--- config.mk ---
export PLATFORM = asap7
export DESIGN_NAME = trimmed_mean_calc
export DESIGN_NICKNAME = d
export VERILOG_FILES = /design/src/rtl/trimmed_mean_calc.sv
export SDC_FILE = /design/constraint.sdc
export NUM_CORES = 1
export LEC_CHECK = 0
export BUFFER_PORTS_ARGS = -buffer_cell BUFx2_ASAP7_75t_R
export CAP_MARGIN = 20
export CORE_ASPECT_RATIO = 0.5
export CORE_UTILIZATION = 35
export CORNER = TC
export DETAILED_ROUTE_END_ITERATION = 10
export PLACE_DENSITY = 0.65
export SLEW_MARGIN = 0
export SYNTH_ARGS = -nofsm -noshare
export SYNTH_HDL_FRONTEND = slang
export SYNTH_SLANG_ARGS = --single-unit
--- constraint.sdc ---
# times in ps, capacitances in fF
create_clock -name clk -period 1620 [get_ports clk]
set_clock_uncertainty 5 [all_clocks]
set_input_delay 81 -clock clk [delete_from_list [all_inputs] [get_ports clk]]
set_output_delay 81 -clock clk [all_outputs]
set_load 1 [all_outputs]
--- src/rtl/trimmed_mean_calc.sv ---
// Alpha-trimmed mean core: gathers the middle DN-2*TRIM ranked samples and outputs their rounded mean.
// Latency KEEP+SW+1 cycles from accepted start to the mean_valid cycle; start is ignored while busy.
module trimmed_mean_calc #(
   parameter int DN          = 25,
   parameter int DW          = 8,
   parameter int DW_sequence = $clog2(DN),
   parameter int TRIM        = 6
) (
   input  logic                      clk,
   input  logic                      rst,
   input  logic                      start,
   input  logic [DW*DN-1:0]          data_unsort,
   input  logic [DW_sequence*DN-1:0] sequence_sorted,
   output logic [DW-1:0]             mean_out,
   output logic                      mean_valid,
   output logic                      busy,
   output logic                      range_err
);

   localparam int KEEP  = DN - 2*TRIM;
   localparam int SW    = DW + DW_sequence;
   localparam int BW    = $clog2(SW + 1);
   localparam int NSLOT = 1 << DW_sequence;

   localparam logic [DW_sequence-1:0] K_FIRST  = DW_sequence'(TRIM);
   localparam logic [DW_sequence-1:0] K_LAST   = DW_sequence'(DN - TRIM - 1);
   localparam logic [DW_sequence:0]   DN_C     = (DW_sequence+1)'(DN);
   localparam logic [SW-1:0]          KEEP_S   = SW'(KEEP);
   localparam logic [SW-1:0]          BIAS     = SW'(KEEP / 2);
   localparam logic [BW-1:0]          BIT_LAST = BW'(SW - 1);

   typedef enum logic [1:0] {S_IDLE, S_ACCUM, S_DIV, S_DONE} state_t;

   state_t                    r_state;
   state_t                    w_next;
   logic [DW*DN-1:0]          r_data;
   logic [DW_sequence*DN-1:0] r_seq;
   logic [DW_sequence-1:0]    r_k;
   logic [SW-1:0]             r_sum;
   logic [SW-1:0]             r_rem;
   logic [BW-1:0]             r_bit;
   logic [DW-1:0]             r_mean;
   logic                      r_range_err;

   logic [DW-1:0]          w_samp [NSLOT];
   logic [DW_sequence-1:0] w_slot [NSLOT];
   logic [DW_sequence-1:0] w_idx;
   logic                   w_idx_ok;
   logic [DW-1:0]          w_gath;
   logic [SW-1:0]          w_sum_acc;
   logic                   w_accum_last;
   logic [SW:0]            w_trial;
   logic                   w_ge;
   logic [SW-1:0]          w_diff;
   logic [SW-1:0]          w_quot;
   logic                   w_div_last;

   // Pad both lookup tables to a power of two so any index value selects something defined.
   for (genvar g = 0; g < NSLOT; g++) begin : g_unpack
      if (g < DN) begin : g_live
         assign w_samp[g] = r_data[g*DW +: DW];
         assign w_slot[g] = r_seq[g*DW_sequence +: DW_sequence];
      end else begin : g_pad
         assign w_samp[g] = '0;
         assign w_slot[g] = '0;
      end
   end

   assign w_idx        = w_slot[r_k];
   assign w_idx_ok     = ({1'b0, w_idx} < DN_C);
   assign w_gath       = w_idx_ok ? w_samp[w_idx] : '0;
   assign w_sum_acc    = r_sum + {{(SW-DW){1'b0}}, w_gath};
   assign w_accum_last = (r_k == K_LAST);

   // Restoring division: r_sum shifts the dividend out at the top and the quotient in at the bottom.
   assign w_trial    = {r_rem, r_sum[SW-1]};
   assign w_ge       = (w_trial >= {1'b0, KEEP_S});
   assign w_diff     = w_trial[SW-1:0] - KEEP_S;
   assign w_quot     = {r_sum[SW-2:0], w_ge};
   assign w_div_last = (r_bit == BIT_LAST);

   always_ff @(posedge clk or posedge rst) begin
      if (rst) r_state <= S_IDLE;
      else     r_state <= w_next;
   end

   always_comb begin
      w_next = r_state;
      case (r_state)
         S_IDLE:  if (start) w_next = S_ACCUM;
         S_ACCUM: if (w_accum_last) w_next = S_DIV;
         S_DIV:   if (w_div_last) w_next = S_DONE;
         S_DONE:  w_next = S_IDLE;
         default: w_next = S_IDLE;
      endcase
   end

   always_comb begin
      busy       = (r_state != S_IDLE);
      mean_valid = (r_state == S_DONE);
   end

   always_ff @(posedge clk or posedge rst) begin
      if (rst) begin
         r_data      <= '0;
         r_seq       <= '0;
         r_k         <= '0;
         r_sum       <= '0;
         r_rem       <= '0;
         r_bit       <= '0;
         r_mean      <= '0;
         r_range_err <= 1'b0;
      end else begin
         case (r_state)
            S_IDLE: begin
               if (start) begin
                  r_data      <= data_unsort;
                  r_seq       <= sequence_sorted;
                  r_k         <= K_FIRST;
                  r_sum       <= '0;
                  r_rem       <= '0;
                  r_bit       <= '0;
                  r_range_err <= 1'b0;
               end
            end
            S_ACCUM: begin
               r_k   <= r_k + 1'b1;
               r_sum <= w_accum_last ? (w_sum_acc + BIAS) : w_sum_acc;
               if (!w_idx_ok) r_range_err <= 1'b1;
            end
            S_DIV: begin
               r_rem <= w_ge ? w_diff : w_trial[SW-1:0];
               r_sum <= w_quot;
               r_bit <= r_bit + 1'b1;
               if (w_div_last) r_mean <= w_quot[DW-1:0];
            end
            default: ;
         endcase
      end
   end

   assign mean_out  = r_mean;
   assign range_err = r_range_err;

endmodule

==> flow_summary.yaml <==
clock_tree:
  ctsResizeCount: 0
  clkLatencyLatePin_ps: 95
  cts.clk_slew.worst_paths_ps: 19
  clock_sinks: 371
  clockRootBuffer: "BUFx8"
  cts_buffer_depth: 3
  cts_tree: "done"
  cts_htree_levels: 1
  cts_inserted_buffers: 20
floorplan:
  rows: 76
  die_area_um2: 996.2
  core-area_um2: 853.2
  io_pins: 339
  start_util_pct: 35.58
  die_h_um: 22.82
  die_x_um: 43.65
finish:
  final_util_pct: 42.38
  drive_gt1_share_pct: 42.96
  n_fill_cell: 4173
  final_area_um2: 361.6
  regArea_um2: 140.6
  finalNetCount: 3122
  antenna_cells: 0
  area_growth_syn_to_layout_pct: 19.12
  multi_input_area_um2: 145.2
critical_path:
  crit_fanout: 51
  crit_arrival_ps: 1175
  rr_startpoint: "r_k[0]$_DFFE_PP0P_"
  endpoint_kind: "register"
  criticalPathCategory: "reg2reg"
  reg2reg_to: "r_sum[12]$_DFFE_PP0P_"
  reg2regPathDepth: 19
  cp-endpoint: "r_sum[12]$_DFFE_PP0P_"
  setup.worst_path.start: "r_k[0]$_DFFE_PP0P_"
  cp-start-kind: "register"
  worst-r2r-setup-slack_ps: 526
  crit_required_ps: 1701
synth:
  synth_top_area_share_pct: 46.33
  ys_seq_area_share_pct: 46.33
  yosysMostFrequentCell: "NAND2x1"
  synthFlopType: "DFFASRHQNx1"
  ys_async_sr_fraction_pct: 100.0
  synth_cell_types: 57
  yosys-top-cells-area: "DFFASRHQNx1, OA21x2, NAND2x1"
  synth_largest_area_cell: "DFFASRHQNx1"
  ys_warn_count: 1
  synth-seq-cells: 371
  synthTopCellsByCount: "NAND2x1, OA21x2, DFFASRHQNx1"
  avgSynthCellArea_um2: 0.1527
  syn_area_um2: 303.6
  postSynthCellCount: 1988
job:
  drv_cap: 0
sta:
  whs_ps: -0.9434
  post-route-period-util_pct: 67.51
  slew_violations: 251
  rsz0062_at_grt: "false"
  worst_slew_pin_slew_ps: 517.4
  period_minus_slack_ps: 1094
  hold_viol_final: 1
  setup_viol_count_final: 0
  fmax_ghz: 0.9143
  max-slew-margin-rel_pct: -61.68
  tns_ps: 0
detailed_routing:
  vias_per_cell: 7.595
  firstDrtPassIters: 4
  vias: 22760
  avgRoutedWirePerCell_um: 2.680
  final_antenna_net_count: 0
  drc: 0
  wirelength_um: 8030
  drt_iter0_markers: 676
run_status:
  violations: "hold timing, slew limit"
  status: "finished, violations left"
global_route:
  overflow: 0
  grt.total_usage_pct: 9.370
  first_global_vias: 20480
  grt_start_max_net_pins: 176
  grt_pass1_wl_um: 11770
placement:
  post-dp-hpwl_um: 5858
  io_buffers: 338
  gp_congestion: 0.5758
  placed_area_um2: 338.0
worst_hold_path:
  hp-class: "in2async"
-- logic make-up (layout without fill, tap and decap cells) --
logic type | Yosys count | count (layout) | synth area share (%)
AND/OR/NAND/NOR | 629 | 629 | 18.64
adder cells (fa/ha/maj) | 3 | 3 | 0.1537
buffers and inverters | 241 | 688 | 5.831
AO/OA/AOI/OAI | 717 | 717 | 27.63
XOR/XNOR | 26 | 26 | 1.398
other | 1 | 371 | 0.01441
flip-flops | 371 | 371 | 46.33
-- worst min-delay path by stage --
stage,startpoint,to,slack [ps],cells after the start
floorplan,r_rem[11]$_DFFE_PP0P_,r_rem[11]$_DFFE_PP0P_,55,1
global placement,r_rem[10]$_DFFE_PP0P_,r_rem[10]$_DFFE_PP0P_,58,1
detailed placement,r_rem[10]$_DFFE_PP0P_,r_rem[10]$_DFFE_PP0P_,58,1
CTS,data_unsort[48],r_data[48]$_DFFE_PP0P_,0.01,2
global route,sequence_sorted[89],r_seq[89]$_DFFE_PP0P_,0.02,2
finish,rst,r_seq[98]$_DFFE_PP0P_,-0.9,2
-- layer usage --
metal	vias up	track usage [%]	wire length, um
M5	2	3.248	446
M2	12760	20.95	2838
M4	372	2.019	674
M1	8185	-	-
M6	0	0	0
M3	1434	19.55	4069
M7	-	0	0
-- final cells by class --
type / instances / area share [%]
clock buffers: 26 / 1.907
well taps: 191 / 1.540
repair buffers: 570 / 11.70
clock inverters: 8 / 0.2581
tie cells: 371 / 4.488
flip-flops and latches: 371 / 38.90
multi-input cells: 1375 / 40.15
inverters: 84 / 1.056
-- timing repair --
item | 4_1_cts | 5_1_grt
hold buffers | 119 | 97
setup buffers | 0 | 0
hold endpoints to repair | 119 | 97
-- flip-flops by register name (all words and copies together) (netlist names) --
signal and cells:
r_state 2, r_seq 125, r_bit 4, r_k 5
r_sum 13, range_err 1, r_data 200, mean_out 8
r_rem 13
-- cell usage in the layout (no fill, tap or decap), drive strengths merged, types with 11 or more instances in the layout --
| cell type | Yosys | layout |
|---|---|---|
| OA211 | 60 | 60 |
| AND4 | 19 | 19 |
| XNOR2 | 18 | 18 |
| OR3 | 22 | 22 |
| INV | 84 | 91 |
| NAND2 | 401 | 401 |
| OAI22 | 13 | 13 |
| DFFASRHQN | 371 | 371 |
| AOI21 | 12 | 12 |
| OR2 | 21 | 21 |
| OA21 | 390 | 390 |
| OAI21 | 36 | 36 |
| OR4 | 16 | 16 |
| AOI211 | 11 | 11 |
| AOI221 | 12 | 12 |
| NOR2 | 12 | 12 |
| AO211 | 16 | 16 |
| BUF | 157 | 596 |
| AO21 | 74 | 74 |
| AND2 | 38 | 38 |
| TIEHI | 1 | 371 |
| AND3 | 86 | 86 |
| AO221 | 44 | 44 |
-- per-stage QoR --
step	worst slack, ps	std cells	hold slack [ps]
6_report	526.3	2996	-0.9434
5_1_grt	493.7	2996	0.01821
2_1_floorplan	502.4	2358	55.04
4_1_cts	556.1	2899	0.01178
3_5_place_dp	562.6	2746	57.86
3_3_place_gp	583.0	2746	57.55
-- worst max-delay path, stage by stage (launching register included) --
cell and delay (ps):
DFFASRHQNx1 56, BUFx3 50, INVx2 59, OA211x2 66, OA21x2 25, OR4x2 89
NAND2x2 142, NAND2x1 63, OA221x2 56, AOI221x1 29, AND2x2 32, FAx1 28
XNOR2x2 37, XNOR2x2 37, AO21x1 30, OR3x2 48, OR5x1 65, MAJx2 40
OR3x1 36, AO221x1 32
Power is left out: the tool's default activity adds up to more than one toggle a clock period on the data nets, which glitch-free logic cannot reach.
